--- src/rtl/spi_xfer_arbiter_pkg.sv ---
// Shared encodings and defaults for the two-port SPI transfer arbiter.
package spi_xfer_arbiter_pkg;

    localparam int unsigned DEF_W_DATA         = 32;
    localparam int unsigned DEF_W_CNT          = 16;
    localparam int unsigned DEF_TIMEOUT_CYCLES = 1024;

    localparam logic SPI_REQ_CPU = 1'b0;
    localparam logic SPI_REQ_AUX = 1'b1;

    typedef enum logic [1:0] {
        ST_IDLE  = 2'd0,
        ST_ISSUE = 2'd1,
        ST_WAIT  = 2'd2,
        ST_RESP  = 2'd3
    } state_e;

endpackage

--- src/rtl/spi_xfer_arbiter_if.sv ---
// Requester, engine and status signals of the SPI transfer arbiter.
interface spi_xfer_arbiter_if
    import spi_xfer_arbiter_pkg::*;
#(
    parameter int unsigned W_DATA = DEF_W_DATA,
    parameter int unsigned W_CNT  = DEF_W_CNT
);

    logic              req0;
    logic [W_DATA-1:0] wdata0;
    logic              gnt0;
    logic              done0;
    logic [W_DATA-1:0] rdata0;

    logic              req1;
    logic [W_DATA-1:0] wdata1;
    logic              gnt1;
    logic              done1;
    logic [W_DATA-1:0] rdata1;

    logic [W_DATA-1:0] spi_tx_data;
    logic              spi_tx_valid;
    logic [W_DATA-1:0] spi_rx_data;
    logic              spi_rx_valid;

    logic              busy;
    logic              err;
    logic [W_CNT-1:0]  xfer_count;

    modport slave (
        input  req0, wdata0, req1, wdata1, spi_rx_data, spi_rx_valid,
        output gnt0, done0, rdata0, gnt1, done1, rdata1,
        output spi_tx_data, spi_tx_valid, busy, err, xfer_count
    );

    modport master (
        output req0, wdata0, req1, wdata1, spi_rx_data, spi_rx_valid,
        input  gnt0, done0, rdata0, gnt1, done1, rdata1,
        input  spi_tx_data, spi_tx_valid, busy, err, xfer_count
    );

endinterface

--- src/rtl/spi_xfer_arbiter_rr_arb2.sv ---
// Combinational two-way round-robin picker; pointer names the favoured port.
module rr_arb2
    import spi_xfer_arbiter_pkg::*;
(
    input  logic [1:0] i_req,
    input  logic       i_ptr,
    output logic [1:0] o_gnt
);

    always_comb begin
        o_gnt    = 2'b00;
        o_gnt[0] = i_req[0] && (!i_req[1] || (i_ptr == SPI_REQ_CPU));
        o_gnt[1] = i_req[1] && (!i_req[0] || (i_ptr == SPI_REQ_AUX));
    end

endmodule

--- src/rtl/spi_xfer_arbiter.sv ---
// Shares one SPI engine between CPU and aux requesters: grant, strobe, wait, respond.
// Optional WAIT-state timeout abort is enabled by defining SPI_ARB_TIMEOUT_EN.
module spi_xfer_arbiter
    import spi_xfer_arbiter_pkg::*;
#(
    parameter int unsigned W_DATA         = DEF_W_DATA,
    parameter int unsigned W_CNT          = DEF_W_CNT,
    parameter int unsigned TIMEOUT_CYCLES = DEF_TIMEOUT_CYCLES
) (
    input  logic              clk,
    input  logic              rst,
    spi_xfer_arbiter_if.slave bus
);

    state_e            r_state;
    state_e            w_state_nxt;
    logic              r_win;
    logic              r_ptr;
    logic [1:0]        w_req;
    logic [1:0]        w_grant;
    logic              w_pick;
    logic              w_busy;
    logic              w_timeout;
    logic              w_err_flag;
    logic              w_wait_end;
    logic [W_DATA-1:0] r_tx_data;
    logic [W_DATA-1:0] r_rdata0;
    logic [W_DATA-1:0] r_rdata1;
    logic [W_CNT-1:0]  r_count;

    assign w_req  = {bus.req1, bus.req0};
    assign w_pick = w_grant[1];

    rr_arb2 u_rr_arb2 (
        .i_req (w_req),
        .i_ptr (r_ptr),
        .o_gnt (w_grant)
    );

    // rx_valid outside WAIT never reaches the FSM or the capture registers.
    assign w_wait_end = (r_state == ST_WAIT) && (bus.spi_rx_valid || w_timeout);

`ifdef SPI_ARB_TIMEOUT_EN
    logic [W_DATA-1:0] r_wait_cnt;
    logic              r_err_flag;

    always_ff @(posedge clk) begin
        if (rst || (r_state != ST_WAIT)) begin
            r_wait_cnt <= '0;
        end else begin
            r_wait_cnt <= r_wait_cnt + W_DATA'(1);
        end
    end

    // A response on the expiry cycle suppresses the timeout.
    assign w_timeout = (r_state == ST_WAIT) && !bus.spi_rx_valid &&
                       (r_wait_cnt == W_DATA'(TIMEOUT_CYCLES - 1));

    always_ff @(posedge clk) begin
        if (rst) begin
            r_err_flag <= 1'b0;
        end else if (w_wait_end) begin
            r_err_flag <= w_timeout;
        end
    end

    assign w_err_flag = r_err_flag;
`else
    logic w_unused_timeout;
    assign w_unused_timeout = (TIMEOUT_CYCLES != 0);
    assign w_timeout        = 1'b0;
    assign w_err_flag       = 1'b0;
`endif

    always_ff @(posedge clk) begin
        if (rst) begin
            r_state <= ST_IDLE;
        end else begin
            r_state <= w_state_nxt;
        end
    end

    always_comb begin
        w_state_nxt = r_state;
        case (r_state)
            ST_IDLE:  if (|w_req) w_state_nxt = ST_ISSUE;
            ST_ISSUE: w_state_nxt = ST_WAIT;
            ST_WAIT:  if (w_wait_end) w_state_nxt = ST_RESP;
            ST_RESP:  w_state_nxt = ST_IDLE;
            default:  w_state_nxt = ST_IDLE;
        endcase
    end

    always_ff @(posedge clk) begin
        if (rst) begin
            r_win     <= SPI_REQ_CPU;
            r_ptr     <= SPI_REQ_CPU;
            r_tx_data <= '0;
            r_rdata0  <= '0;
            r_rdata1  <= '0;
            r_count   <= '0;
        end else begin
            if ((r_state == ST_IDLE) && (|w_req)) begin
                r_win     <= w_pick;
                r_tx_data <= w_pick ? bus.wdata1 : bus.wdata0;
            end
            if (w_wait_end) begin
                if (r_win == SPI_REQ_AUX) begin
                    r_rdata1 <= w_timeout ? '0 : bus.spi_rx_data;
                end else begin
                    r_rdata0 <= w_timeout ? '0 : bus.spi_rx_data;
                end
            end
            if (r_state == ST_RESP) begin
                r_count <= r_count + W_CNT'(1);
                r_ptr   <= ~r_win;
            end
        end
    end

    assign w_busy = (r_state != ST_IDLE);

    always_comb begin
        bus.gnt0         = w_busy && (r_win == SPI_REQ_CPU);
        bus.gnt1         = w_busy && (r_win == SPI_REQ_AUX);
        bus.done0        = (r_state == ST_RESP) && (r_win == SPI_REQ_CPU);
        bus.done1        = (r_state == ST_RESP) && (r_win == SPI_REQ_AUX);
        bus.err          = (r_state == ST_RESP) && w_err_flag;
        bus.spi_tx_valid = (r_state == ST_ISSUE);
        bus.spi_tx_data  = r_tx_data;
        bus.rdata0       = r_rdata0;
        bus.rdata1       = r_rdata1;
        bus.busy         = w_busy;
        bus.xfer_count   = r_count;
    end

endmodule

--- src/flat_wrapper.sv ---
// flat-port wrapper written by rule: the top's interface ports become plain ports
module spi_xfer_arbiter_flat import spi_xfer_arbiter_pkg::*;
#(
    parameter int unsigned W_DATA         = DEF_W_DATA,
    parameter int unsigned W_CNT          = DEF_W_CNT,
    parameter int unsigned TIMEOUT_CYCLES = DEF_TIMEOUT_CYCLES
)
  (clk, rst, bus_req0, bus_wdata0, bus_req1, bus_wdata1, bus_spi_rx_data, bus_spi_rx_valid, bus_gnt0, bus_done0, bus_rdata0, bus_gnt1, bus_done1, bus_rdata1, bus_spi_tx_data, bus_spi_tx_valid, bus_busy, bus_err, bus_xfer_count);
  spi_xfer_arbiter_if #(.W_DATA(W_DATA), .W_CNT(W_CNT)) bus_i ();
  input  logic clk;
  input  logic rst;
  input wire logic [$bits(bus_i.req0)-1:0] bus_req0;
  input wire logic [$bits(bus_i.wdata0)-1:0] bus_wdata0;
  input wire logic [$bits(bus_i.req1)-1:0] bus_req1;
  input wire logic [$bits(bus_i.wdata1)-1:0] bus_wdata1;
  input wire logic [$bits(bus_i.spi_rx_data)-1:0] bus_spi_rx_data;
  input wire logic [$bits(bus_i.spi_rx_valid)-1:0] bus_spi_rx_valid;
  output wire logic [$bits(bus_i.gnt0)-1:0] bus_gnt0;
  output wire logic [$bits(bus_i.done0)-1:0] bus_done0;
  output wire logic [$bits(bus_i.rdata0)-1:0] bus_rdata0;
  output wire logic [$bits(bus_i.gnt1)-1:0] bus_gnt1;
  output wire logic [$bits(bus_i.done1)-1:0] bus_done1;
  output wire logic [$bits(bus_i.rdata1)-1:0] bus_rdata1;
  output wire logic [$bits(bus_i.spi_tx_data)-1:0] bus_spi_tx_data;
  output wire logic [$bits(bus_i.spi_tx_valid)-1:0] bus_spi_tx_valid;
  output wire logic [$bits(bus_i.busy)-1:0] bus_busy;
  output wire logic [$bits(bus_i.err)-1:0] bus_err;
  output wire logic [$bits(bus_i.xfer_count)-1:0] bus_xfer_count;
  assign bus_i.req0 = bus_req0;
  assign bus_i.wdata0 = bus_wdata0;
  assign bus_i.req1 = bus_req1;
  assign bus_i.wdata1 = bus_wdata1;
  assign bus_i.spi_rx_data = bus_spi_rx_data;
  assign bus_i.spi_rx_valid = bus_spi_rx_valid;
  assign bus_gnt0 = bus_i.gnt0;
  assign bus_done0 = bus_i.done0;
  assign bus_rdata0 = bus_i.rdata0;
  assign bus_gnt1 = bus_i.gnt1;
  assign bus_done1 = bus_i.done1;
  assign bus_rdata1 = bus_i.rdata1;
  assign bus_spi_tx_data = bus_i.spi_tx_data;
  assign bus_spi_tx_valid = bus_i.spi_tx_valid;
  assign bus_busy = bus_i.busy;
  assign bus_err = bus_i.err;
  assign bus_xfer_count = bus_i.xfer_count;
  spi_xfer_arbiter #(.W_DATA(W_DATA), .W_CNT(W_CNT), .TIMEOUT_CYCLES(TIMEOUT_CYCLES)) u_core (.clk(clk), .rst(rst), .bus(bus_i));
endmodule
--- config.mk ---
export PLATFORM = ihp-sg13g2
export DESIGN_NAME = spi_xfer_arbiter_flat
export DESIGN_NICKNAME = d
export VERILOG_FILES = /design/src/rtl/spi_xfer_arbiter_pkg.sv /design/src/rtl/spi_xfer_arbiter_if.sv /design/src/rtl/spi_xfer_arbiter_rr_arb2.sv /design/src/rtl/spi_xfer_arbiter.sv /design/src/flat_wrapper.sv
export SDC_FILE = /design/constraint.sdc
export NUM_CORES = 1
export LEC_CHECK = 0
export ABC_CLOCK_PERIOD_IN_PS = 870
export BUFFER_PORTS_ARGS = -buffer_cell sg13g2_buf_1
export CAP_MARGIN = 10
export CORE_MARGIN = 20
export CORE_UTILIZATION = 44
export CTS_BUF_LIST = sg13g2_buf_4
export CTS_CLUSTER_SIZE = 5
export DETAILED_ROUTE_END_ITERATION = 8
export PLACE_DENSITY = 0.73
export SETUP_SLACK_MARGIN = 0.02
export SYNTH_ARGS = -nofsm -noshare
export SYNTH_HDL_FRONTEND = slang
export SYNTH_SLANG_ARGS = --single-unit
--- constraint.sdc ---
create_clock -name clk -period 0.87 [get_ports clk]
set_input_delay 0.174 -clock clk [delete_from_list [all_inputs] [get_ports clk]]
set_output_delay 0.174 -clock clk [all_outputs]
set_load 0.03 [all_outputs]
==> Word-level counts from Yosys, hierarchy flattened <==
Index checks and enable logic that the tools add are counted.
{ "totals": {"out_inout_bits": 119, "elab_cells": 33, "ff_bits": 116, "inputBits": 101} }
{ "op_classes": {"n_mux": 4, "add_sub_neg": 1, "n_reduce_logical": 15, "n_eq_ne": 5, "bitwise": 1} }
{ "ops": {"columns": ["operator", "count"], "rows": [
  ["$mux W32", 1],
  ["$add A16 B1 Y16 const B", 1],
  ["$pmux W2 S4", 1],
  ["$logic_and A1 B1 Y1", 7],
  ["$reduce_and A2 Y1", 3],
  ["$eq A2 B2 Y1 const B", 2],
  ["$mux W2", 2],
  ["$ne A2 B1 Y1 const B", 2],
  ["$eq A2 B1 Y1 const B", 1],
  ["$logic_not A2 Y1", 1],
  ["$reduce_bool A2 Y1", 1],
  ["$reduce_or A2 Y1", 1],
  ["$logic_not A1 Y1", 1],
  ["$logic_or A1 B1 Y1", 1],
  ["$not A1 Y1", 1]
]} }

==> Depth between registers and ports, before layout <==
Gate-level depths: netlist of run 1.
{ "depth": {"ltp_word": 4, "depth_mapped": 8, "ltp_nobuf": 4} }

==> Hierarchy <==
Synthesis of run 1 repeated with hierarchy kept, for this count alone.
{ "unflattened": {"cells_unflattened": 577, "area_unflattened_um2": 10157.0} }
{ "modules_own_cells": {"columns": ["module", "seq_area_each_um2", "area_per_inst_um2", "cells_per_inst", "instances"], "rows": [
  ["spi_xfer_arbiter", 5682.7, 10124.4, 573, 1],
  ["rr_arb2", 0.0, 32.7, 4, 1]
]} }

==> Worst setup path before layout of run 1 <==
No wires, ideal clock.
{ "synth_path": {"path_kind": "flip-flop to flip-flop", "startpoint": "register u_core.r_count[0] (netlist: u_core.bus.xfer_count[0])", "endpoint": "register u_core.r_count[15] (netlist: u_core.bus.xfer_count[15])", "path_buffers": 2, "stages_incl_launch_ff": 7, "required_time_ns": 0.744, "synth_period_minus_slack_ns": 1.087, "t_arrival_ns": 0.961, "path_slack_ns": -0.217, "setup_time_ns": 0.126, "cell_sequence": "dfrbpq_1 -> buf_8 -> nand4_1 -> buf_2 -> nor4_2 -> a21o_1 -> a21oi_1"} }
{ "synth_between": {"elab_chain_cells": 1} }
{ "synth_rtl": {"columns": ["item", "line_no", "text"], "rows": [
  ["start, declared", "spi_xfer_arbiter.sv:29", "logic [W_CNT-1:0] r_count;"],
  ["start signal, assigned", "spi_xfer_arbiter.sv:115", "r_count <= r_count + W_CNT'(1);"],
  ["$add A16 B1 Y16", "spi_xfer_arbiter.sv:115", null]
]} }
No other way between the ends.
A chain may end at the register's enable or synchronous reset.

==> Worst setup path in the final report of run 1 <==
{ "layout_path": {"startpoint": "register u_core.r_state[0]", "endpoint": "output port bus_spi_tx_valid"} }
{ "layout_between": {"elab_chain_cells": 1} }
{ "layout_rtl": {"columns": ["item", "line_no", "text"], "rows": [
  ["start, declared", "spi_xfer_arbiter.sv:15", "state_e r_state;"],
  ["start signal, assigned", "spi_xfer_arbiter.sv:79", "r_state <= w_state_nxt;"],
  ["$eq A2 B1 Y1", "spi_xfer_arbiter.sv:129", "bus.spi_tx_valid = (r_state == ST_ISSUE);"],
  ["end, declared", "flat_wrapper.sv:25", "output wire logic [$bits(bus_i.spi_tx_valid)-1:0] bus_spi_tx_valid;"]
]} }
No other way between the ends.

==> metrics.cfg, run 1 <==
[finish]
syn_to_final_growth_pct = 90.91
mostFrequentLayoutCells = 255 x buf_1, 153 x buf_8, 116 x tiehi
diodes = 0
nets = 1360
drive_gt1_share_pct = 47.40
final_common_cell = buf_1

[die]
die_w_um = 194.4
initial_utilization_pct = 45.00
dieArea_um2 = 37770
taps = 0
placementRows = 40
num_io_pins = 220
coreArea_um2 = 23300
die_y_um = 194.4

[timing]
fin_ws_ns = -0.3135
clock.fmax_mhz = 844.9
period_needed_ns = 1.184
drv_fanout = 1
maxSlewViolCount = 0
fin_tns_setup_ns = -26.30
whs_ns = 0.05552
period_share_pct = 136.0
rsz0062_at_grt = true
setup_violations = 137
worst_pin_slew_ns = 0.2212
relSlewSlack_pct = 91.18
clock_skew_ns = 0.02016
hold_viol = 0

[critical_path]
rr_worst_depth = 8
crit_type = register to output port
timing.rr.start = u_core.r_state[0]$_SDFFE_PP0P_
slowest_stage = dfrbpq_2
crit_required_ns = 0.70
startpoint_type = register
cp_num_buf_inv = 2
worst-path-max-fanout = 4
max_stage_delay_ns = 0.21
path_delay_family = buffers and inverters
crit_start = u_core.r_state[0]$_SDFFE_PP0P_
cp.depth = 3
path_cells = buf_2 > nor2b_1 > buf_2
cp-end-kind = output port
cp.arrival_ns = 1.01
cp_common_cell = buf_2

[clock_network]
clk_pin_slew_worst_paths_ns = 0.04
cts_tree = built
cts_sinks = 116
clock_latency_ns = 0.40
numCtsBuffers = 49
clk_path_buf_depth = 3
htreeDepth = 5
clockRootBuffer = buf_4

[pwr]
fin_total_pwr_mw = 14.97
p_leak_nw = 474.7
power_density_nw_per_um2 = 748.1
ir_worst_vdd_mv = 14.04

[detailed_routing]
via_count = 7417
vias_per_cell = 5.840
wl_metal4_um = 3490
wirelength_metal2_um = 22900
wl_um = 40570
wl_per_cell_um = 31.94
drt_pass1_iterations = 5
route.detailed.drc = 0
wl_metal3_um = 14170
drtIter0Drc = 703
drtAntennaViolNets = 0

[yosys]
ys_seq_area_share_pct = 54.21
synth_area_um2 = 10480
synth_warnings = 1
syn_inst = 650
ys_types = 30
ys_seq_elements = 116
ys.flop_type = dfrbpq_1
syn-mean-instance-area_um2 = 16.13

[placement]
dpl.hpwl_um = 20820
gp_congestion = 0.5500
portBuffers = 218

[grt]
grt_overflow = 0
antenna_found_initial = 0
grt_max_degree = 17
grt_pass1_vias = 6278
track_usage_pct = 10.33
grt_pass1_wl_um = 44060

[flow_run]
cap_violations = 0

[hold_path]
hold_start = bus_wdata0[11]
min_path_type = primary input to register
worstHoldPathCells = 5

[outcome]
violations = fanout limit, setup timing
status = complete, but fails checks

-- cell families after synthesis --
logic type	synth area share (%)
DFF	54.21
other	0.1385
AOI/OAI and AO/OA	8.861
buffers and inverters	8.532
muxes	0.1731
xor gates and xnor gates	1.938
and+or+nand+nor	26.15
-- flip-flops by register name (all words and copies together), names as in the netlist --
register and count:
u_core.r_win 1, u_core.r_ptr 1, u_core.bus.rdata0 32, u_core.r_state 2, u_core.bus.spi_tx_data 32, u_core.bus.xfer_count 16
u_core.bus.rdata1 32
-- where the power goes --
part           internal [mW]  total [mW]  switching (mW)
registers               7.70        7.89           0.186
clock network           2.10        3.82            1.73
logic                   1.71        3.26            1.55
total                   11.5        15.0            3.46
-- what timing repair did --
item / CTS / global route
endpoints found under the setup margin: 230 / 232
resized for setup: 208 / 436
hold buffers: 32 / 0
endpoints found under the hold margin: 62 / 0
pin swaps: 45 / 40
setup buffers: 29 / 81
-- per-stage QoR --
step                      util [%]  std cells  setup slack [ns]  instance area, µm²
after floorplan                  -        765           -0.1062               12020
after global placement       61.36       1068           -0.1830               14290
after detailed placement     61.36       1068           -0.2159               14290
after CTS                    73.69       1191           -0.2825               17170
after global routing         85.91       1270           -0.4042               20010
final                        85.91       1270           -0.3135               20010
-- cells in the mapped netlist, types with 2 or more instances --
cell type | instances | area (µm²)
a21oi_1 | 100 | 907.2
and3_1 | 32 | 406.4
buf_1 | 25 | 181.4
buf_2 | 14 | 127.0
buf_4 | 7 | 101.6
buf_8 | 12 | 283.0
dfrbpq_1 | 116 | 5683
inv_1 | 37 | 201.4
nand2_1 | 133 | 965.3
nand2b_1 | 3 | 27.22
nand3_1 | 7 | 63.50
nand3b_1 | 2 | 25.40
nand4_1 | 6 | 65.32
nor2_1 | 53 | 384.7
nor2_2 | 3 | 32.66
nor2b_1 | 5 | 45.36
nor3_1 | 65 | 589.7
nor4_1 | 6 | 65.32
xnor2_1 | 8 | 116.1
xor2_1 | 6 | 87.09
-- cell type report --
type,instances,area [µm²]
clock buffers,49,711.2
clock inverters,13,70.76
fillers,644,3282
inverters,37,205.0
multi-input cells,437,4962
flip-flops and latches,116,5890
tie cells,117,849.1
repair buffers,501,7327
-- final timing paths --
check / slack (ns) / endpoint
setup / recovery: -0.31 / bus_spi_tx_valid
hold / removal: 0.06 / u_core.bus.spi_tx_data[11]$_SDFFE_PP0P_
setup reg to reg: -0.27 / u_core.bus.rdata1[22]$_SDFFE_PP0P_
hold reg to reg: 0.32 / u_core.bus.rdata0[3]$_SDFFE_PP0P_
-- worst register-to-register path, stage delays in order, from the launching register on --
cell	delay (ns)
dfrbpq_2	0.21
buf_1	0.09
nand3b_1	0.16
buf_2	0.12
nor2_2	0.07
buf_2	0.10
buf_8	0.09
nand2_2	0.05
a21oi_1	0.11
-- routing by layer --
layer	vias to the layer above	global-route usage, %	share of wire, %
Metal5	-	0	0.0099
Metal4	2	0.3105	8.6
Metal1	3352	-	-
Metal2	3607	28.21	56
Metal3	456	14.38	35
Note: power is estimated with default switching activity, not from simulation.
==> run 2: changes to the inputs <==
Settings changed: ABC_CLOCK_PERIOD_IN_PS 870 to 1000, CORE_MARGIN 20 to 17.
Clock period 0.87 ns to 1 ns, I/O delays scaled along.
==> metrics.cfg, run 2 (synthesis gave the netlist of run 1 again) <==
[hold_path]
hold_start = bus_wdata0[21]
min_path_type = primary input to register

[finish]
fillCellCount = 940
drive_gt1_share_pct = 37.30
nets = 1283
finalNonFillerCells = 1193
syn_to_final_growth_pct = 68.61
diodes = 0
final_common_cell = buf_1
mostFrequentLayoutCells = 188 x buf_1, 116 x tiehi, 95 x nand2_1
final_core_util_pct = 76.11

[clock_network]
htreeDepth = 5
clockRootBuffer = buf_4
clock_latency_ns = 0.39
numCtsBuffers = 49
cts_sinks = 116
cts_tree = built
clk_pin_slew_worst_paths_ns = 0.04
clk_path_buf_depth = 3

[grt]
grt_overflow = 0
antenna_found_initial = 0
use_metal4_pct = 0.02512
grt_pass1_vias = 6145
grt_max_degree = 17
track_usage_pct = 10.43
grt_pass1_wl_um = 42820
grt.busiest_layer = Metal2
gr-usage-metal2_pct = 29.62
use_metal3_pct = 14.01

[critical_path]
cp-end-kind = register
path_delay_family = buffers and inverters
startpoint_type = register
crit_start = u_core.r_state[0]$_SDFFE_PP0P_
max_stage_delay_ns = 0.20
crit_required_ns = 1.25
cp.arrival_ns = 1.44
path_cells = buf_8 > nor2_2 > buf_1 > buf_2 > nand2b_2 > buf_2 > buf_8 > buf_16 > nor3_2 > nor3_2
slowest_stage = dfrbpq_2
crit_type = register to register
worst-path-max-fanout = 8
cp_num_buf_inv = 6
timing.rr.start = u_core.r_state[0]$_SDFFE_PP0P_

[flow_run]
cap_violations = 0

[pwr]
ir_worst_vdd_mv = 10.22
pwr-share-comb_pct = 19.0
clkPwrFrac_pct = 26.2
netSwitchingFraction_pct = 22.05
power_density_nw_per_um2 = 698.8
p_int_mw = 9.628
switchingPower_mw = 2.723
p_leak_nw = 515.0
pwr-share-seq_pct = 54.8

[die]
dieArea_um2 = 35480
initial_utilization_pct = 45.14
taps = 0
num_io_pins = 220
die_w_um = 188.4
placementRows = 40
coreArea_um2 = 23220
die_y_um = 188.4

[timing]
worst_pin_slew_ns = 0.2396
fin_ws_ns = -0.1881
clock_skew_ns = 0.01627
period_needed_ns = 1.188
maxSlewViolCount = 0
relSlewSlack_pct = 90.44
hold_viol = 0
rsz0062_at_grt = true
drv_fanout = 1
clock.fmax_mhz = 841.7
setup_violations = 114
period_share_pct = 118.8

[detailed_routing]
route.detailed.drc = 0
drtIter0Drc = 474
vias_per_cell = 5.463
drtAntennaViolNets = 0
wl_um = 32580
drt_pass1_iterations = 4
via_count = 6517
wl_per_cell_um = 27.31

[placement]
gp_congestion = 0.5569
portBuffers = 218
dpl.cell_count = 1051
dpl.hpwl_um = 20520

[outcome]
violations = fanout limit, setup timing
status = complete, but fails checks

-- run 2: cell count changes in the layout (fill, tap and decap cells not counted), sizes merged --
cell,before,now
buf,518,441
-- run 2: metrics by stage --
step                setup slack [ns]  power (mW)  area [µm²]  TNS, ns  hold WS [ns]
finish                       -0.1881       12.35       17680   -11.91       0.08143
detailed placement           -0.1069       8.342       13680   -1.545        0.2872
CTS                          -0.1709       11.72       15630   -4.690     0.0004429
floorplan                    0.02320       7.709       11330        0        0.2852
global route                 -0.2488       12.81       17680   -19.12       0.02982
global placement            -0.04843       8.319       13660  -0.6988        0.2820
-- run 2: layer usage --
layer	wire, µm	vias up
Metal1	-	3200
Metal2	19760	3073
Metal3	11260	240
Metal4	1508	4
Metal5	48	-
-- run 2: what timing repair did --
item / 4_1_cts / 5_1_grt
setup buffers: 20 / 31
pin swaps: 9 / 111
endpoints found under the setup margin: 98 / 227
hold buffers: 27 / 5
resized for setup: 109 / 339
endpoints found under the hold margin: 46 / 8
-- run 2: path summary, 6_finish.rpt --
kind	cells past startpoint	to	slack, ns
setup / recovery	10	u_core.bus.spi_tx_data[26]$_SDFFE_PP0P_	-0.19
hold / removal	5	u_core.bus.spi_tx_data[21]$_SDFFE_PP0P_	0.08
setup reg to reg	10	u_core.bus.spi_tx_data[26]$_SDFFE_PP0P_	-0.19
hold reg to reg	2	u_core.bus.rdata1[21]$_SDFFE_PP0P_	0.30
-- run 2: worst min-delay path, cell delays in order --
cell     delay (ns)
buf_1          0.06
inv_1          0.03
a21oi_1        0.04
nor3_2         0.06
nor3_1         0.04
-- run 2: power groups by stage --
stage	sequential [mW]	combinational (mW)	clock (mW)
5_1_grt	6.78	2.50	3.53
3_5_place_dp	6.79	1.55	0
2_1_floorplan	7.00	0.707	0
4_1_cts	6.73	1.80	3.20
6_report	6.76	2.35	3.24
3_3_place_gp	6.78	1.54	0
-- run 2: final cells by class --
type                    count  area [µm²]  area share [%]
repair buffers            424        5378           30.42
flip-flops and latches    116        5746           32.51
multi-input cells         437        4717           26.69
clock buffers              49       711.2           4.024
clock inverters            13       70.76          0.4003
tie cells                 117       849.1           4.804
inverters                  37       203.2           1.150
==> run 3: changes to the inputs <==
Settings changed: SKIP_CTS_REPAIR_TIMING set to 1.
==> metrics.cfg, run 3 (synthesis gave the netlist of run 1 again) <==
[outcome]
status = complete, but fails checks
violations = fanout limit, setup timing

[critical_path]
crit_type = register to output port
timing.rr.start = u_core.r_state[1]$_SDFFE_PP0P_
slowest_stage = dfrbpq_2
cp_common_cell = buf_8
max_stage_delay_ns = 0.19
worst-path-max-fanout = 4
cp.arrival_ns = 0.98
cp-end-kind = output port
crit_start = u_core.r_state[0]$_SDFFE_PP0P_
startpoint_type = register
path_cells = buf_8 > nor2_2 > buf_8 > nor2_2 > buf_8
crit_required_ns = 0.80

[grt]
grt_pass1_vias = 5835
antenna_found_initial = 0
grt_max_degree = 17
track_usage_pct = 9.586
grt_overflow = 0
grt_pass1_wl_um = 39420

[finish]
drive_gt1_share_pct = 32.46
nets = 1273
final_common_cell = buf_1
final_core_util_pct = 74.25
final_cell_area_um2 = 17240
mostFrequentLayoutCells = 183 x buf_1, 131 x nand2_1, 116 x tiehi
finalNonFillerCells = 1183
syn_to_final_growth_pct = 64.49
diodes = 0

[timing]
hold_viol = 0
clock_skew_ns = 0.01218
clock.fmax_mhz = 848.7
rsz0062_at_grt = true
maxSlewViolCount = 0
relSlewSlack_pct = 90.65
fin_ws_ns = -0.1783
setup_violations = 101
period_needed_ns = 1.178
worst_pin_slew_ns = 0.2346
period_share_pct = 117.8
drv_fanout = 1

[die]
num_io_pins = 220
coreArea_um2 = 23220
die_y_um = 188.4
dieArea_um2 = 35480
initial_utilization_pct = 45.14
die_w_um = 188.4
placementRows = 40
taps = 0

[detailed_routing]
wl_metal3_um = 10730
wl_per_cell_um = 25.66
wl_um = 30350
drt_pass1_iterations = 5
drtIter0Drc = 484
wirelength_metal2_um = 18360
vias_per_cell = 5.393
wl_metal4_um = 1243
route.detailed.drc = 0
via_count = 6380
routed.top_layer = Metal5
drtAntennaViolNets = 0

[hold_path]
hold_start = bus_wdata0[11]
min_path_type = primary input to register

[placement]
dpl.hpwl_um = 20520
placed_cell_area_um2 = 13680
portBuffers = 218
pre_cts_slack_ns = -0.1069
dpl.cell_count = 1051
gp_congestion = 0.5569

[clock_network]
clockRootBuffer = buf_4
numCtsBuffers = 49
clk_path_buf_depth = 3
clk_pin_slew_worst_paths_ns = 0.04
clock_latency_ns = 0.39
htreeDepth = 5
cts_sinks = 116
cts_tree = built

[pwr]
power_density_nw_per_um2 = 711.6
fin_total_pwr_mw = 12.27
ir_worst_vdd_mv = 11.54
p_leak_nw = 523.7

[flow_run]
cap_violations = 0

[run 3: cell types whose count changed in the layout (fill, tap and decap cells not counted), moves of 13 or more]
cell     change
a21oi_1     +26
a21oi_2     -26
buf_2       +13
nand2_1     +36
nand2_2     -36
[run 3: worst max-delay path: cells and delay by family (launching register included)]
| kind | cells | cell delay [ns] |
|---|---|---|
| simple gates | 2 | 0.14 |
| buf+inv | 3 | 0.27 |
| flops | 1 | 0.19 |
[run 3: report_power, final]
group / switching [mW] / internal [mW] / total (mW)
Sequential: 0.127 / 6.64 / 6.77
Combinational: 1.15 / 1.17 / 2.32
Clock: 1.36 / 1.82 / 3.18
Total: 2.64 / 9.64 / 12.3
[run 3: layout make-up]
class,instances,area [µm²]
tie cells,117,849.1
clock buffers,49,711.2
inverters,37,201.4
repair buffers,414,5169
clock inverters,13,70.76
fillers,1026,5980
flip-flops and latches,116,5734
multi-input cells,437,4509
[run 3: metrics by stage]
stage,setup TNS (ns),hold slack (ns)
floorplan,0,0.2852
global placement,-0.6988,0.2820
detailed placement,-1.545,0.2872
CTS,-3.195,-0.02816
global route,-11.43,0.03492
finish,-3.683,0.07778
[run 3: worst paths after layout]
path         depth (start not counted)                                 endpoint  slack (ns)
min reg2reg                          2       u_core.bus.rdata0[25]$_SDFFE_PP0P_        0.30
max                                  5                                 bus_gnt1       -0.18
min                                  5  u_core.bus.spi_tx_data[11]$_SDFFE_PP0P_        0.08
max reg2reg                          7        u_core.bus.rdata1[2]$_SDFFE_PP0P_       -0.07
[run 3: metal layers]
layer / global-route usage, % / vias to the layer above
Metal5: 0 / -
Metal4: 0 / 2
Metal3: 13.51 / 224
Metal2: 26.40 / 2974
Metal1: - / 3180
